File: src/rtl/chess_pkg.sv
// Shared types for the chess clock timing core: FSM states, per-player time
// record, and the countdown/clamp helpers used by the top.
package chess_pkg;

    localparam int TW      = 6;
    localparam int SEC_MAX = 59;

    typedef enum logic [2:0] {
        IDLE   = 3'd0,
        RUN_P1 = 3'd1,
        RUN_P2 = 3'd2,
        PAUSED = 3'd3,
        FLAG   = 3'd4
    } state_t;

    typedef struct packed {
        logic [TW-1:0] mins;
        logic [TW-1:0] secs;
    } ptime_t;

    // One-second decrement with borrow; 00:00 is a fixed point so it can never wrap.
    function automatic ptime_t time_dec(input ptime_t t);
        ptime_t r;
        r = t;
        if (t.secs != '0) begin
            r.secs = t.secs - TW'(1);
        end else if (t.mins != '0) begin
            r.mins = t.mins - TW'(1);
            r.secs = TW'(SEC_MAX);
        end
        return r;
    endfunction

    function automatic logic time_zero(input ptime_t t);
        return (t.mins == '0) && (t.secs == '0);
    endfunction

    // A zero-minute game is meaningless, so 0 loads as 1 minute.
    function automatic logic [TW-1:0] clamp_min(input logic [TW-1:0] m,
                                                input logic [TW-1:0] maxv);
        logic [TW-1:0] r;
        if (m == '0)
            r = TW'(1);
        else if (m > maxv)
            r = maxv;
        else
            r = m;
        return r;
    endfunction

endpackage

File: src/rtl/tick_gen.sv
// Purpose: one-second prescaler producing a single-cycle tick on wrap.
// Latency: first tick TICK_DIV cycles after clr drops with en high; tick is combinational from the count.
// Backpressure: none; clr overrides en, en low freezes the count.
module tick_gen #(
    parameter int TICK_DIV = 100000000
) (
    input  logic clk,
    input  logic rst_n,
    input  logic clr,
    input  logic en,
    output logic tick
);

    localparam int            CW   = (TICK_DIV > 1) ? $clog2(TICK_DIV) : 1;
    localparam logic [CW-1:0] LAST = CW'(TICK_DIV - 1);

    logic [CW-1:0] cnt;

    // Tick stays visible while clr is asserted so a switch on a tick edge still decrements.
    assign tick = en && (cnt == LAST);

    always_ff @(posedge clk or negedge rst_n) begin
        if (!rst_n) begin
            cnt <= '0;
        end else if (clr) begin
            cnt <= '0;
        end else if (en) begin
            cnt <= tick ? '0 : cnt + CW'(1);
        end
    end

endmodule

File: src/rtl/chess_countdown.sv
// Purpose: chess clock timing core; holds both players' mm:ss and counts the active one down.
// Latency: inputs registered once, edges act one cycle later; first decrement TICK_DIV cycles after start/switch/resume.
// Backpressure: none; simultaneous btn1+btn2 edges are dropped and start takes priority over buttons.
module chess_countdown
    import chess_pkg::*;
#(
    parameter int TICK_DIV = 100000000,
    parameter int CFG_MAX  = 59
) (
    input  logic          clk,
    input  logic          rst_n,
    input  logic [TW-1:0] cfg_min,
    input  logic          start,
    input  logic          btn1,
    input  logic          btn2,
    output logic [TW-1:0] min1,
    output logic [TW-1:0] seg1,
    output logic [TW-1:0] min2,
    output logic [TW-1:0] seg2,
    output logic          turn,
    output logic          running,
    output logic          flag1,
    output logic          flag2
);

    state_t        state;
    logic          start_q, start_p;
    logic          btn1_q, btn1_p;
    logic          btn2_q, btn2_p;
    logic [TW-1:0] cfg_q;
    logic          start_e, btn1_e, btn2_e;
    logic          sw1, sw2;
    logic          pre_clr, pre_en, tick;
    logic [TW-1:0] load_min;
    ptime_t        p1_dec, p2_dec;

    always_ff @(posedge clk or negedge rst_n) begin
        if (!rst_n) begin
            start_q <= 1'b0;
            start_p <= 1'b0;
            btn1_q  <= 1'b0;
            btn1_p  <= 1'b0;
            btn2_q  <= 1'b0;
            btn2_p  <= 1'b0;
            cfg_q   <= '0;
        end else begin
            start_q <= start;
            start_p <= start_q;
            btn1_q  <= btn1;
            btn1_p  <= btn1_q;
            btn2_q  <= btn2;
            btn2_p  <= btn2_q;
            cfg_q   <= cfg_min;
        end
    end

    assign start_e = start_q & ~start_p;
    assign btn1_e  = btn1_q & ~btn1_p;
    assign btn2_e  = btn2_q & ~btn2_p;

    // Move-end requests: both buttons together cancel out, and start outranks either.
    assign sw1 = btn1_e & ~btn2_e & ~start_e;
    assign sw2 = btn2_e & ~btn1_e & ~start_e;

    assign load_min = clamp_min(cfg_q, TW'(CFG_MAX));
    assign p1_dec   = time_dec({min1, seg1});
    assign p2_dec   = time_dec({min2, seg2});

    assign pre_en = (state == RUN_P1) || (state == RUN_P2);

    always_comb begin
        pre_clr = 1'b1;
        case (state)
            RUN_P1:  pre_clr = sw1;
            RUN_P2:  pre_clr = sw2;
            PAUSED:  pre_clr = start_e;
            default: pre_clr = 1'b1;
        endcase
    end

    tick_gen #(
        .TICK_DIV (TICK_DIV)
    ) u_tick_gen (
        .clk   (clk),
        .rst_n (rst_n),
        .clr   (pre_clr),
        .en    (pre_en),
        .tick  (tick)
    );

    always_ff @(posedge clk or negedge rst_n) begin
        if (!rst_n) begin
            state   <= IDLE;
            min1    <= '0;
            seg1    <= '0;
            min2    <= '0;
            seg2    <= '0;
            turn    <= 1'b0;
            running <= 1'b0;
            flag1   <= 1'b0;
            flag2   <= 1'b0;
        end else begin
            case (state)
                IDLE: begin
                    min1    <= load_min;
                    seg1    <= '0;
                    min2    <= load_min;
                    seg2    <= '0;
                    turn    <= 1'b0;
                    running <= 1'b0;
                    flag1   <= 1'b0;
                    flag2   <= 1'b0;
                    if (start_e) begin
                        state   <= RUN_P1;
                        running <= 1'b1;
                    end
                end
                RUN_P1: begin
                    if (start_e) begin
                        state   <= PAUSED;
                        running <= 1'b0;
                    end else begin
                        if (tick) begin
                            min1 <= p1_dec.mins;
                            seg1 <= p1_dec.secs;
                        end
                        // Running out of time beats a move made on the same tick.
                        if (tick && time_zero(p1_dec)) begin
                            state   <= FLAG;
                            flag1   <= 1'b1;
                            running <= 1'b0;
                        end else if (sw1) begin
                            state <= RUN_P2;
                            turn  <= 1'b1;
                        end
                    end
                end
                RUN_P2: begin
                    if (start_e) begin
                        state   <= PAUSED;
                        running <= 1'b0;
                    end else begin
                        if (tick) begin
                            min2 <= p2_dec.mins;
                            seg2 <= p2_dec.secs;
                        end
                        if (tick && time_zero(p2_dec)) begin
                            state   <= FLAG;
                            flag2   <= 1'b1;
                            running <= 1'b0;
                        end else if (sw2) begin
                            state <= RUN_P1;
                            turn  <= 1'b0;
                        end
                    end
                end
                PAUSED: begin
                    if (start_e) begin
                        state   <= turn ? RUN_P2 : RUN_P1;
                        running <= 1'b1;
                    end
                end
                FLAG: begin
                    if (start_e) begin
                        state <= IDLE;
                        flag1 <= 1'b0;
                        flag2 <= 1'b0;
                    end
                end
                default: begin
                    state   <= IDLE;
                    running <= 1'b0;
                end
            endcase
        end
    end

endmodule
File: config.mk
export PLATFORM = asap7
export DESIGN_NAME = chess_countdown
export DESIGN_NICKNAME = d
export VERILOG_FILES = /design/src/rtl/chess_pkg.sv /design/src/rtl/tick_gen.sv /design/src/rtl/chess_countdown.sv
export SDC_FILE = /design/constraint.sdc
export NUM_CORES = 1
export LEC_CHECK = 0
export ABC_CLOCK_PERIOD_IN_PS = 490
export BUFFER_PORTS_ARGS = -buffer_cell BUFx2_ASAP7_75t_R
export CORE_UTILIZATION = 65
export CORNER = BC
export DETAILED_ROUTE_END_ITERATION = 8
export HOLD_SLACK_MARGIN = 5.0
export PLACE_DENSITY_LB_ADDON = 0.2
export SYNTH_ARGS = -nofsm -noshare
export SYNTH_HDL_FRONTEND = slang
export SYNTH_SLANG_ARGS = --single-unit
File: constraint.sdc
# times in ps, capacitances in fF
create_clock -name clk -period 490 [get_ports clk]
set_input_delay 24.5 -clock clk [delete_from_list [all_inputs] [get_ports clk]]
set_output_delay 24.5 -clock clk [all_outputs]
set_load 1 [all_outputs]
-- After elaboration in Yosys (flattened, before gate mapping)
Index checks and enable logic that the tools add are counted.
- reduce and logical (&&, ||, !) cells: 29
- bitwise operators: 14
- equality and inequality tests: 22
- $lt $le $gt $ge: 1
- $add $sub $neg: 5
- muxes and demuxes: 56
- operators with widths (kind ; count):
    two-way mux 6 bit ; 14
    two-way mux 27 bit ; 3
    case mux 6 bit (2 select lines) ; 4
    logical NOT 6 bit ; 5
    adder 27 x 1 -> 27 bit (second input constant) ; 1
    == test 27 bit (second input constant) ; 1
    two-way mux 3 bit ; 9
    two-way mux 12 bit ; 2
    nonzero test 6 bit ; 4
    subtractor 6 x 1 -> 6 bit (second input constant) ; 4
    != test 2 bit (second input constant) ; 11
    two-way mux 1 bit ; 17
    case mux 3 bit (5 select lines) ; 1
    case mux 1 bit (3 select lines) ; 4
    AND reduction 4 bit ; 3
    nonzero test 3 bit ; 3
    != test 4 x 3 -> 1 bit (second input constant) ; 2
    bitwise AND 1 bit ; 7
    inverter 1 bit ; 7
    AND reduction 7 bit ; 1
    == test 3 x 2 -> 1 bit (second input constant) ; 2
    > comparator 6 bit (second input constant) ; 1
    != test 3 x 2 -> 1 bit (second input constant) ; 2
    AND reduction 3 bit ; 2
    other kinds (10) ; 17
- register bits after elaboration: 70
- logic and storage cells: 144
- input port bits: 11

-- Depth between registers and ports, before layout
Gate-level depths: netlist of run 1.
- depth in word-level cells: 9
- depth in mapped cells: 11
- mapped depth without buffers: 8

-- Cells and area by module
Synthesis of run 1 repeated with hierarchy kept, for this count alone.
- cell total of the unflattened synthesis: 473
- area, all modules: 65.843 sq um
- modules (own cells, without submodules) (module ; sequential area each (sq um) ; cells each ; area each (sq um) ; instances):
    chess_countdown ; 16.300 ; 320 ; 42.486 ; 1
    tick_gen ; 10.235 ; 153 ; 23.357 ; 1

-- Worst setup path before layout of run 1
OpenSTA, ideal clock, no wires.
- kind: flip-flop to flip-flop
- start: register u_tick_gen.cnt[0]
- end: register u_tick_gen.cnt[26]
- required time: 475.4 ps
- stages on the path, launching flop included: 11
- data arrival time: 293.1 ps
- slack: 182.3 ps
- path through: DFFASRHQNx1 > OR4x1 > OR3x2 > OR4x1 > BUFx6f > OR5x1 > BUFx3 > OR3x1 > OR2x2 > XOR2x2 > AND2x2
- cells in the longest elaborated chain, start to end: 5
- elaborated cells between the ends (all ways): 6
- those cells by class: add/sub: 1; eq/ne: 1; mux: 3; reduce/logical: 1
- RTL lines (what ; line ; source):
    start, declared ; tick_gen.sv:17 ; logic [CW-1:0] cnt;
    start signal, assigned ; tick_gen.sv:28 ; cnt <= tick ? '0 : cnt + CW'(1);
    parallel branches: the longest is 2 deep, another holds adder 27 x 1 -> 27 bit ; -- ;
    two-way mux 27 bit (*) ; tick_gen.sv:28 ;
    two-way mux 27 bit (*) ; tick_gen.sv:27 ; end else if (en) begin
    two-way mux 27 bit (*) ; tick_gen.sv:25 ; end else if (clr) begin
Every way passes the cells marked *. The select of a mux whose other input is x is not followed.
A chain may end at the register's enable or synchronous reset.

-- Final worst setup path of run 1
- start: register state[1]
- end: register u_tick_gen.cnt[26]
- cells in the longest elaborated chain, start to end: 6
- elaborated cells between the ends (all ways): 10
- those cells by class: eq/ne: 3; mux: 4; reduce/logical: 3
- RTL lines (what ; line ; source):
    start, declared ; chess_countdown.sv:26 ; state_t state;
    start signal, assigned ; chess_countdown.sv:159 ; state <= turn ? RUN_P2 : RUN_P1;
    == test 3 x 1 -> 1 bit or == test 3 x 2 -> 1 bit (tied branches) ; chess_countdown.sv:69, chess_countdown.sv:73 ;
    logical OR 1 bit ; chess_countdown.sv:69 ; assign pre_en = (state == RUN_P1) || (state == RUN_P2);
    logical AND 1 bit ; tick_gen.sv:20 ; assign tick = en && (cnt == LAST);
    two-way mux 27 bit ; tick_gen.sv:28 ;
    two-way mux 27 bit ; tick_gen.sv:27 ;
    two-way mux 27 bit ; tick_gen.sv:25 ;
Parallel ways exist; a longest one is shown, timed or not. The select of a mux whose other input is x is not followed.

==> results.py, run 1 <==
metrics = {
    "sta": {
        "clock.fmax_ghz": 2.821,
        "setup_viol": 0,
        "post-route-min-period_ps": 354.5,
        "finalSetupTns_ps": 0,
        "fin_crit_sh": 0.7235,
        "worst_pin_slew_ps": 237.3,
        "timing.slew.headroom": 0.2585,
        "hold-worst-slack_ps": 9.190,
        "setup_slack_ps": 135.5,
        "rsz0062_at_grt": "false",
        "hold_violations": 0,
        "maxSlewViolCount": 0,
        "finClkSkew_ps": 5.512,
    },
    "floorplanning": {
        "dieArea_um2": 137.6,
        "chipWidth_um": 11.73,
        "ios": 39,
        "initial_core_util": 0.6736,
        "die_h_um": 11.73,
        "coreArea_um2": 91.34,
        "num_rows": 35,
    },
    "setup_path": {
        "crit_fanout": 15,
        "worst_ep_required_time_ps": 525,
        "path_cells": "NOR2x1, OA211x2, OR4x1, OR5x1, OR3x1, OR2x2, XOR2x2, AND2x2",
        "path_delay_family": "simple AND/OR/NAND/NOR gates",
        "endpoint_kind": "register",
        "cp-start-kind": "register",
        "crit_type": "register to register",
        "cp.buffers_inverters": 0,
        "crit_arrival_ps": 389,
        "slowest_delay_ps": 82,
        "cp_slowest_cell": "DFFASRHQNx1",
    },
    "power": {
        "seq_power_share": 0.305,
        "p_sw_frac": 0.4612,
        "power.share.combinational": 0.547,
        "switchingPower_mw": 0.4325,
        "intPower_mw": 0.5052,
        "clockPowerShare": 0.148,
        "ir_worst_vdd_uv": 4276,
        "power.leakage_nw": 33.86,
        "power_density_mw_per_mm2": 13260,
    },
    "global_routing": {
        "use_m4": 0.02734,
        "grt_max_degree": 71,
        "use_m3": 0.2171,
        "grt_pass1_wl_um": 1973,
        "overflow": 0,
        "grt_pass1_vias": 4320,
        "top_usage_layer": "M2",
        "track_usage": 0.1078,
        "m2_usage": 0.2593,
    },
    "finish": {
        "stdcell_area_um2": 70.71,
        "nets": 578,
        "drive_gt1_frac": 0.2605,
        "antenna_cells": 0,
        "final_core_util": 0.7741,
        "area_growth_syn_to_layout_pct": 14.93,
        "fill_cells": 462,
    },
    "synth": {
        "synthArstFlopShare": 1.000,
        "yosysWarnings": 1,
        "synth_top_cell_by_area": "DFFASRHQNx1",
        "synth_seq_area_share": 0.4313,
        "syn_inst": 450,
        "synth_area_um2": 61.53,
        "synth_cell_types": 36,
        "yosys-top-cells-area": "DFFASRHQNx1, NAND2x1, AND3x1, AO21x1, INVx1",
        "synth-main-ff-cell": "DFFASRHQNx1",
        "ys_ff_latch": 70,
        "yosysTopAreaCellShare": 0.4313,
        "synth_area_per_cell_um2": 0.1367,
    },
    "placed_design": {
        "hpwlAfterDp_um": 822.4,
        "gp_congestion": 0.5508,
        "portBuffers": 38,
        "placed_area_um2": 67.21,
        "dp_slack_ps": 141.4,
    },
    "routing": {
        "final_antenna_net_count": 0,
        "num_vias": 4713,
        "routed_wl_um": 1178,
        "post-route-drc-count": 0,
        "dr.pass1.iters": 4,
        "viasPerCell": 7.341,
        "drt_iter0_drc": 162,
        "route.detailed.wl_per_inst_um": 1.835,
    },
    "clock_tree": {
        "htreeDepth": 3,
        "cts_tree": "done",
        "cts_num_sinks": 70,
        "clock-root-buffer": "BUFx2",
        "clockBufferDepth": 2,
        "clkTransAtPathRegs_ps": 30,
        "tritoncts.num_buffers": 9,
        "cts_resized": 0,
        "clk_latency_ps": 48,
    },
    "outcome": {
        "outcome": "completed",
    },
    "worst_hold_path": {
        "hold_class": "input pin to register",
    },
    "flow_run": {
        "cap_violations": 0,
    },
}
==> area by class of cell <==
cell class	instances	area [um^2]	share of cell area
tie	70	3.062	0.04330
multi-input combinational	306	30.84	0.4361
clock inverter	5	0.4666	0.006598
inverter	45	1.968	0.02784
tap	70	2.041	0.02887
sequential	70	26.54	0.3753
timing repair buffer	65	4.739	0.06701
clock buffer	11	1.064	0.01505
==> logic make-up after synthesis <==
group | share of synthesized area
compound gates | 0.2085
xor+xnor | 0.01564
buf+inv | 0.06682
flops | 0.4313
other cells | 0.0007109
simple gates | 0.2770
==> repair_timing <==
item | 4_1_cts | 5_1_grt
setup buffers | 0 | 0
endpoints found under the setup margin | 0 | 0
endpoints found under the hold margin | 9 | 0
hold buffers | 27 | 0
==> synthesized netlist by cell type (3+ instances only) <==
cell	number
OR4x1	16
INVx1	45
NOR2x1	14
AOI21x1	10
AND3x1	41
AND4x1	9
AO21x1	39
OAI21x1	16
OA211x2	10
OR3x1	17
NAND2x1	43
NAND3x1	4
XNOR2x2	3
OR2x2	14
XOR2x2	3
AND2x2	15
AND5x1	4
AO32x1	5
DFFASRHQNx1	70
OA21x2	17
BUFx2	25
OR5x1	5
OAI22x1	7
AO221x1	3
==> registers in the layout (all words and copies together), names as in the netlist <==
register and count:
btn1_p 1, btn1_q 1, btn2_p 1, btn2_q 1, cfg_q 6, flag1 1
flag2 1, min1 6, min2 6, running 1, seg1 6, seg2 6
start_p 1, start_q 1, state 3, turn 1, u_tick_gen.cnt 27
==> metrics by stage <==
step | std cells | power (mW)
2_1_floorplan | 519 | 0.7378
3_3_place_gp | 599 | 0.7859
3_5_place_dp | 599 | 0.7916
4_1_cts | 642 | 0.9321
5_1_grt | 642 | 0.9721
6_report | 642 | 0.9377
==> worst reg2reg max path, stage delays in order, from the launching register on <==
cell and delay (ps):
DFFASRHQNx1 82, NOR2x1 23, OA211x2 45, OR4x1 49
OR5x1 54, OR3x1 33, OR2x2 21, XOR2x2 24
AND2x2 14
==> power groups by stage <==
stage	clock (mW)	combinational [mW]	sequential (mW)
floorplan	0	0.488	0.249
global route	0.146	0.536	0.290
finish	0.139	0.512	0.286
CTS	0.140	0.508	0.285
global placement	0	0.498	0.288
detailed placement	0	0.502	0.289
==> per-layer routing <==
layer  share of wire  up-vias  wire [um]
M7                 0        -          0
M6                 0        0          0
M5             0.021        0         25
M4              0.13       37        152
M3              0.51      385        596
M2              0.34     2546        403
M1                 -     1745          -
==> path summary, 6_finish.rpt <==
| kind | cells past startpoint | to | startpoint | slack (ps) |
|---|---|---|---|---|
| hold / removal | 4 | cfg_q[0] | cfg_min[0] | 9 |
| min in group asynchronous | 1 | u_tick_gen.cnt[22] | rst_n | 14 |
| max in group asynchronous | 1 | u_tick_gen.cnt[6] | rst_n | 420 |
| hold reg to reg | 1 | btn1_p | btn1_q | 36 |
| setup / recovery | 8 | u_tick_gen.cnt[26] | state[1] | 135 |
| setup reg to reg | 8 | u_tick_gen.cnt[26] | state[1] | 135 |
==> placed cells by master, fill, tap and decap left out, drive strengths merged, types with 2 or more instances in the layout <==
cell       instances
BUF               76
DFFASRHQN         70
TIEHI             70
INV               50
NAND2             43
AND3              42
AO21              39
OR3               18
OA21              17
OR4               16
OAI21             16
AND2              15
NOR2              14
OR2               14
AOI21             10
OA211             10
AND4               9
OAI22              7
AO32               5
OR5                5
NAND3              4
AND5               4
XNOR2              3
AO221              3
XOR2               3
AO22               2
OA22               2
Power figures use the tool's default switching activity.
==> inputs of run 2 (changes only) <==
ABC_AREA = 1   (was default)
ABC_CLOCK_PERIOD_IN_PS = 310   (was 490)
CORE_UTILIZATION = 55   (was 65)
clock period = 310 ps   (was 490 ps; I/O delays follow)
==> run 2 against run 1 <==
Sequential share of layout area shrank 5.6 points. Synthesized area grew 15%. Count of clock-buffer cells in the layout did not move. Global-route usage is 0.94 points lower. Die area up 29%.
==> results.py, run 2 <==
metrics = {
    "synth": {
        "ys_ff_latch": 70,
        "yosysWarnings": 1,
        "yosysTopAreaCellShare": 0.3753,
        "yosys-top-cells-area": "DFFASRHQNx1, NAND2x1, NOR2x1, INVx1, AOI21x1",
        "synth_cell_types": 38,
        "synth_top_cell_by_area": "DFFASRHQNx1",
        "netlist_top_cells_count": "INVx1, NAND2x1, DFFASRHQNx1",
        "synthArstFlopShare": 1.000,
        "synth_seq_area_share": 0.3753,
        "yosysMostFrequentCell": "INVx1",
        "synth_area_per_cell_um2": 0.1274,
        "synth_area_um2": 70.71,
        "synth-main-ff-cell": "DFFASRHQNx1",
        "syn_inst": 555,
    },
    "sta": {
        "maxSlewViolCount": 0,
        "setup_viol": 0,
        "hold_violations": 0,
        "finClkSkew_ps": 2.798,
        "worst_pin_slew_ps": 109.1,
        "fin_crit_sh": 0.9226,
        "rsz0062_at_grt": "false",
        "finalSetupTns_ps": 0,
        "post-route-min-period_ps": 286.0,
        "setup_slack_ps": 23.98,
        "clock.fmax_ghz": 3.496,
        "timing.slew.headroom": 0.6589,
        "hold-worst-slack_ps": 5.053,
    },
    "routing": {
        "drt_iter0_drc": 86,
        "m2_length_um": 501,
        "dr.pass1.iters": 3,
        "final_antenna_net_count": 0,
        "wl_m3_um": 740,
        "routed_wl_um": 1375,
        "viasPerCell": 6.511,
        "highest_layer": "M5",
        "num_vias": 5183,
        "dr_wl_m4_um": 99,
        "post-route-drc-count": 0,
        "route.detailed.wl_per_inst_um": 1.727,
    },
    "clock_tree": {
        "clock-root-buffer": "BUFx4",
        "clk_latency_ps": 47,
        "cts_tree": "done",
        "htreeDepth": 3,
        "cts_setup_buffers": 0,
        "clkTransAtPathRegs_ps": 17,
        "cts_resized": 0,
        "cts_num_sinks": 70,
        "clockBufferDepth": 2,
        "tritoncts.num_buffers": 9,
    },
    "global_routing": {
        "grt_pass1_wl_um": 2281,
        "track_usage": 0.09835,
        "grt_max_degree": 71,
        "overflow": 0,
        "grt_pass1_vias": 4873,
    },
    "finish": {
        "nets": 720,
        "final_cell_mix": "INVx1, BUFx2, NAND2x1, DFFASRHQNx1, TIEHIx1",
        "max_flop_register": "u_tick_gen.cnt",
        "largest_register_ffs": 27,
        "area_growth_syn_to_layout_pct": 17.67,
        "fill_cells": 705,
        "antenna_cells": 0,
        "seq_area_um2": 26.54,
        "multi_input_area_um2": 38.29,
        "drive_gt1_frac": 0.2521,
        "final_common_cell": "INVx1",
    },
    "floorplanning": {
        "ios": 39,
        "dieArea_um2": 177.9,
        "die_h_um": 13.34,
        "num_rows": 41,
        "initial_core_util": 0.5660,
        "coreArea_um2": 124.9,
        "chipWidth_um": 13.34,
    },
    "power": {
        "power_density_mw_per_mm2": 20870,
        "power.leakage_nw": 40.10,
        "ir_worst_vdd_uv": 14420,
    },
    "setup_path": {
        "crit_fanout": 13,
        "worst_ep_required_time_ps": 351,
        "cp-start-kind": "register",
        "crit_arrival_ps": 327,
        "crit_type": "register to register",
        "endpoint_kind": "register",
    },
    "flow_run": {
        "cap_violations": 0,
    },
    "placed_design": {
        "dp_slack_ps": 30.70,
        "hpwlAfterDp_um": 1042,
        "portBuffers": 38,
        "gp_congestion": 0.6195,
    },
    "outcome": {
        "outcome": "completed",
    },
    "worst_hold_path": {
        "hold_class": "input pin to async pin",
    },
}
==> run 2: changes by cell type after synthesis, sizes merged, moves of 8 or more <==
| cell | previous run | this run |
|---|---|---|
| NOR2 | 14 | 61 |
| OAI21 | 16 | 26 |
| AOI21 | 10 | 28 |
| BUF | 28 | 11 |
| AND4 | 9 | 1 |
| NOR3 | 0 | 9 |
| NAND2 | 43 | 82 |
| OR2 | 14 | 1 |
| OR4 | 16 | 8 |
| INV | 45 | 108 |
| OR3 | 18 | 3 |
| AND3 | 42 | 31 |
| NAND3 | 4 | 13 |
==> run 2: worst max-delay path, cell delays in order, from the launching register on <==
cell	delay, ps
DFFASRHQNx1	59
INVx2	17
NOR2x1	17
NAND2x2	24
NAND2x1	24
NAND3x1	29
NOR2x1	15
AOI21x1	13
INVx1	34
OA21x2	26
OAI21x1	7
OAI21x1	10
==> run 2: worst paths after layout <==
check / startpoint / endpoint / slack, ps / cells after the start
min: rst_n / u_tick_gen.cnt[20] / 5 / 4
max: state[2] / min2[0] / 24 / 11
max in group asynchronous: rst_n / min1[3] / 270 / 4
min in group clk: btn1 / btn1_q / 13 / 5
max reg2reg: state[2] / min2[0] / 24 / 11
min reg2reg: btn2_q / btn2_p / 34 / 1
==> run 2: kinds of logic after synthesis <==
kind of cell    Yosys count  share of synthesized area
simple gates            232                     0.3315
other cells               1                  0.0006186
compound gates          127                     0.1963
xor+xnor                  6                    0.01361
buf+inv                 119                    0.08268
flops                    70                     0.3753
==> run 2: final cells by class <==
cell class | instances | area share
Sequential cell | 70 | 0.3189
Tie cell | 70 | 0.03680
Timing Repair Buffer | 85 | 0.07675
Clock buffer | 11 | 0.01524
Tap cell | 82 | 0.02874
Inverter | 108 | 0.05870
Multi-Input combinational cell | 365 | 0.4601
Clock inverter | 5 | 0.004731
==> run 2: metal layers <==
layer	GRT usage	up-vias
M1	-	2027
M4	0.01835	42
M5	0.02945	0
M7	0	-
M3	0.2147	255
M6	0	0
M2	0.2161	2859
==> run 2: metrics by stage <==
step | util | power (mW) | instances | area, um^2
finish | 0.6660 | 1.737 | 796 | 83.21
global route | 0.6660 | 1.810 | 796 | 83.21
CTS | 0.6660 | 1.741 | 796 | 83.21
detailed placement | 0.6305 | 1.497 | 742 | 78.78
global placement | 0.6305 | 1.487 | 742 | 78.78
floorplan | - | 1.353 | 624 | 73.73
==> run 2: power by group <==
| part | switching, mW | internal (mW) | leakage [nW] |
|---|---|---|---|
| Sequential | 0.0781 | 0.326 | 7.49 |
| Combinational | 0.677 | 0.421 | 31.3 |
| Clock | 0.127 | 0.107 | 1.27 |
==> run 2: what timing repair did <==
item,4_1_cts,5_1_grt
hold buffers,38,0
endpoints found under the hold margin,79,0
endpoints found under the setup margin,0,0
==> inputs of run 3 (changes only) <==
ABC_AREA = 0   (was 1)
==> run 3 against run 2 <==
Clock power shrank 4%. Sequential share of layout area grew 4.3 points. Sequential power grew 3%. Die area shrank 11%. Non-clock buffer count grew 8. Total power shrank 12%. First-iteration DRC count grew 47%. Maximum frequency shrank 5.0%. Combinational power shrank 19%. Count of clock-buffer cells in the layout is the same. Critical endpoint is now u_tick_gen.cnt[26]. Largest cell class unchanged.
==> results.py, run 3 (synthesis results as in run 1) <==
metrics = {
    "setup_path": {
        "path_delay_family": "simple AND/OR/NAND/NOR gates",
        "cp_slowest_cell": "DFFASRHQNx1",
        "crit_type": "register to register",
        "path_cells": "OR4x1, OR3x2, OR4x1, OR5x1, OR3x1, OR2x2, XOR2x2, AND2x2",
        "crit_fanout": 8,
        "cp-start-kind": "register",
        "slowest_delay_ps": 53,
        "cp.buffers_inverters": 0,
        "crit_top_cell": "OR4x1",
        "endpoint_kind": "register",
        "worst_ep_required_time_ps": 344,
        "crit_arrival_ps": 336,
    },
    "sta": {
        "timing.slew.headroom": 0.2979,
        "finClkSkew_ps": 5.300,
        "worst_pin_slew_ps": 224.7,
        "hold-worst-slack_ps": 10.43,
        "clock.fmax_ghz": 3.321,
        "maxSlewViolCount": 0,
        "fin_crit_sh": 0.9715,
        "setup_viol": 0,
        "post-route-min-period_ps": 301.2,
        "rsz0062_at_grt": "false",
        "finalSetupTns_ps": 0,
        "hold_violations": 0,
    },
    "finish": {
        "fill_cells": 571,
        "seq_area_um2": 26.54,
        "multi_input_area_um2": 30.84,
        "final_cell_mix": "BUFx2, DFFASRHQNx1, TIEHIx1, INVx1, NAND2x1",
        "drive_gt1_frac": 0.2950,
        "nets": 606,
        "final_common_cell": "BUFx2",
        "max_flop_register": "u_tick_gen.cnt",
        "area_growth_syn_to_layout_pct": 19.10,
        "largest_register_ffs": 27,
        "antenna_cells": 0,
    },
    "placed_design": {
        "portBuffers": 38,
        "gp_congestion": 0.5599,
        "hpwlAfterDp_um": 874.4,
    },
    "floorplanning": {
        "dieArea_um2": 158.2,
        "coreArea_um2": 108.0,
        "chipWidth_um": 12.58,
        "ios": 39,
        "die_h_um": 12.58,
        "initial_core_util": 0.5695,
        "num_rows": 38,
    },
    "routing": {
        "wl_m3_um": 598,
        "drt_iter0_drc": 126,
        "viasPerCell": 7.185,
        "dr.pass1.iters": 4,
        "route.detailed.wl_per_inst_um": 1.805,
        "num_vias": 4857,
        "routed_wl_um": 1220,
        "dr_wl_m4_um": 134,
        "m2_length_um": 459,
        "highest_layer": "M5",
        "post-route-drc-count": 0,
        "final_antenna_net_count": 0,
    },
    "clock_tree": {
        "clock-root-buffer": "BUFx2",
        "clkTransAtPathRegs_ps": 29,
        "clockBufferDepth": 2,
        "cts_tree": "done",
        "clk_latency_ps": 49,
        "cts_num_sinks": 70,
        "tritoncts.num_buffers": 9,
        "htreeDepth": 3,
        "cts_setup_buffers": 0,
    },
    "flow_run": {
        "cap_violations": 0,
    },
    "global_routing": {
        "track_usage": 0.09412,
        "overflow": 0,
        "grt_pass1_vias": 4261,
        "grt_pass1_wl_um": 1992,
        "grt_max_degree": 71,
    },
    "power": {
        "ir_worst_vdd_uv": 10030,
        "power_density_mw_per_mm2": 20860,
        "power.leakage_nw": 36.50,
    },
    "worst_hold_path": {
        "hold_class": "input pin to register",
    },
    "outcome": {
        "outcome": "completed",
    },
}
==> run 3: where the power goes <==
group | internal, mW | leakage (nW) | switching [mW]
logic | 0.409 | 27.8 | 0.480
registers | 0.333 | 7.51 | 0.0829
clock network | 0.0880 | 1.15 | 0.136
==> run 3: per-stage QoR <==
| stage | instances | area (um^2) | power, mW | util | worst slack [ps] |
|---|---|---|---|---|---|
| after global placement | 624 | 69.11 | 1.286 | 0.6397 | 18.39 |
| after global routing | 676 | 73.28 | 1.584 | 0.6783 | 3.143 |
| final | 676 | 73.28 | 1.529 | 0.6783 | 8.846 |
| after CTS | 676 | 73.28 | 1.524 | 0.6783 | 10.61 |
| after detailed placement | 624 | 69.11 | 1.293 | 0.6397 | 15.92 |
| after floorplan | 519 | 64.55 | 1.166 | - | 2.287 |
==> run 3: worst reg2reg max path, stage delays in order, from the launching register on <==
cell and delay (ps):
DFFASRHQNx1 53, OR4x1 30, OR3x2 31, OR4x1 30, OR5x1 51, OR3x1 34
OR2x2 22, XOR2x2 24, AND2x2 14
==> run 3: metal layers <==
| layer | global-route usage | up-vias |
|---|---|---|
| M1 | - | 1801 |
| M2 | 0.2329 | 2645 |
| M3 | 0.1821 | 379 |
| M4 | 0.02071 | 32 |
| M5 | 0.02748 | 0 |
| M6 | 0 | 0 |
| M7 | 0 | - |
==> run 3: final timing paths <==
kind                       slack, ps              start  depth (start not counted)            endpoint
min in group asynchronous         11              rst_n                          1  u_tick_gen.cnt[10]
hold / removal                    10         cfg_min[1]                          5            cfg_q[1]
setup reg to reg                   9  u_tick_gen.cnt[1]                          8  u_tick_gen.cnt[26]
hold reg to reg                   36             btn1_q                          1              btn1_p
max in group asynchronous        256              rst_n                          1             min2[0]
setup / recovery                   9  u_tick_gen.cnt[1]                          8  u_tick_gen.cnt[26]
==> run 3: area by class of cell <==
cell class                      instances  area share
Multi-Input combinational cell        306      0.4208
Clock buffer                           11     0.01452
Clock inverter                          5    0.006566
Sequential cell                        70      0.3621
Timing Repair Buffer                   93     0.09710
Tap cell                               76     0.03024
Inverter                               45     0.02686
Tie cell                               70     0.04178
==> run 3: what timing repair did <==
| item | in CTS | in global routing |
|---|---|---|
| hold endpoints to repair | 9 | 0 |
| resized for setup | 0 | 0 |
| hold buffers | 36 | 0 |
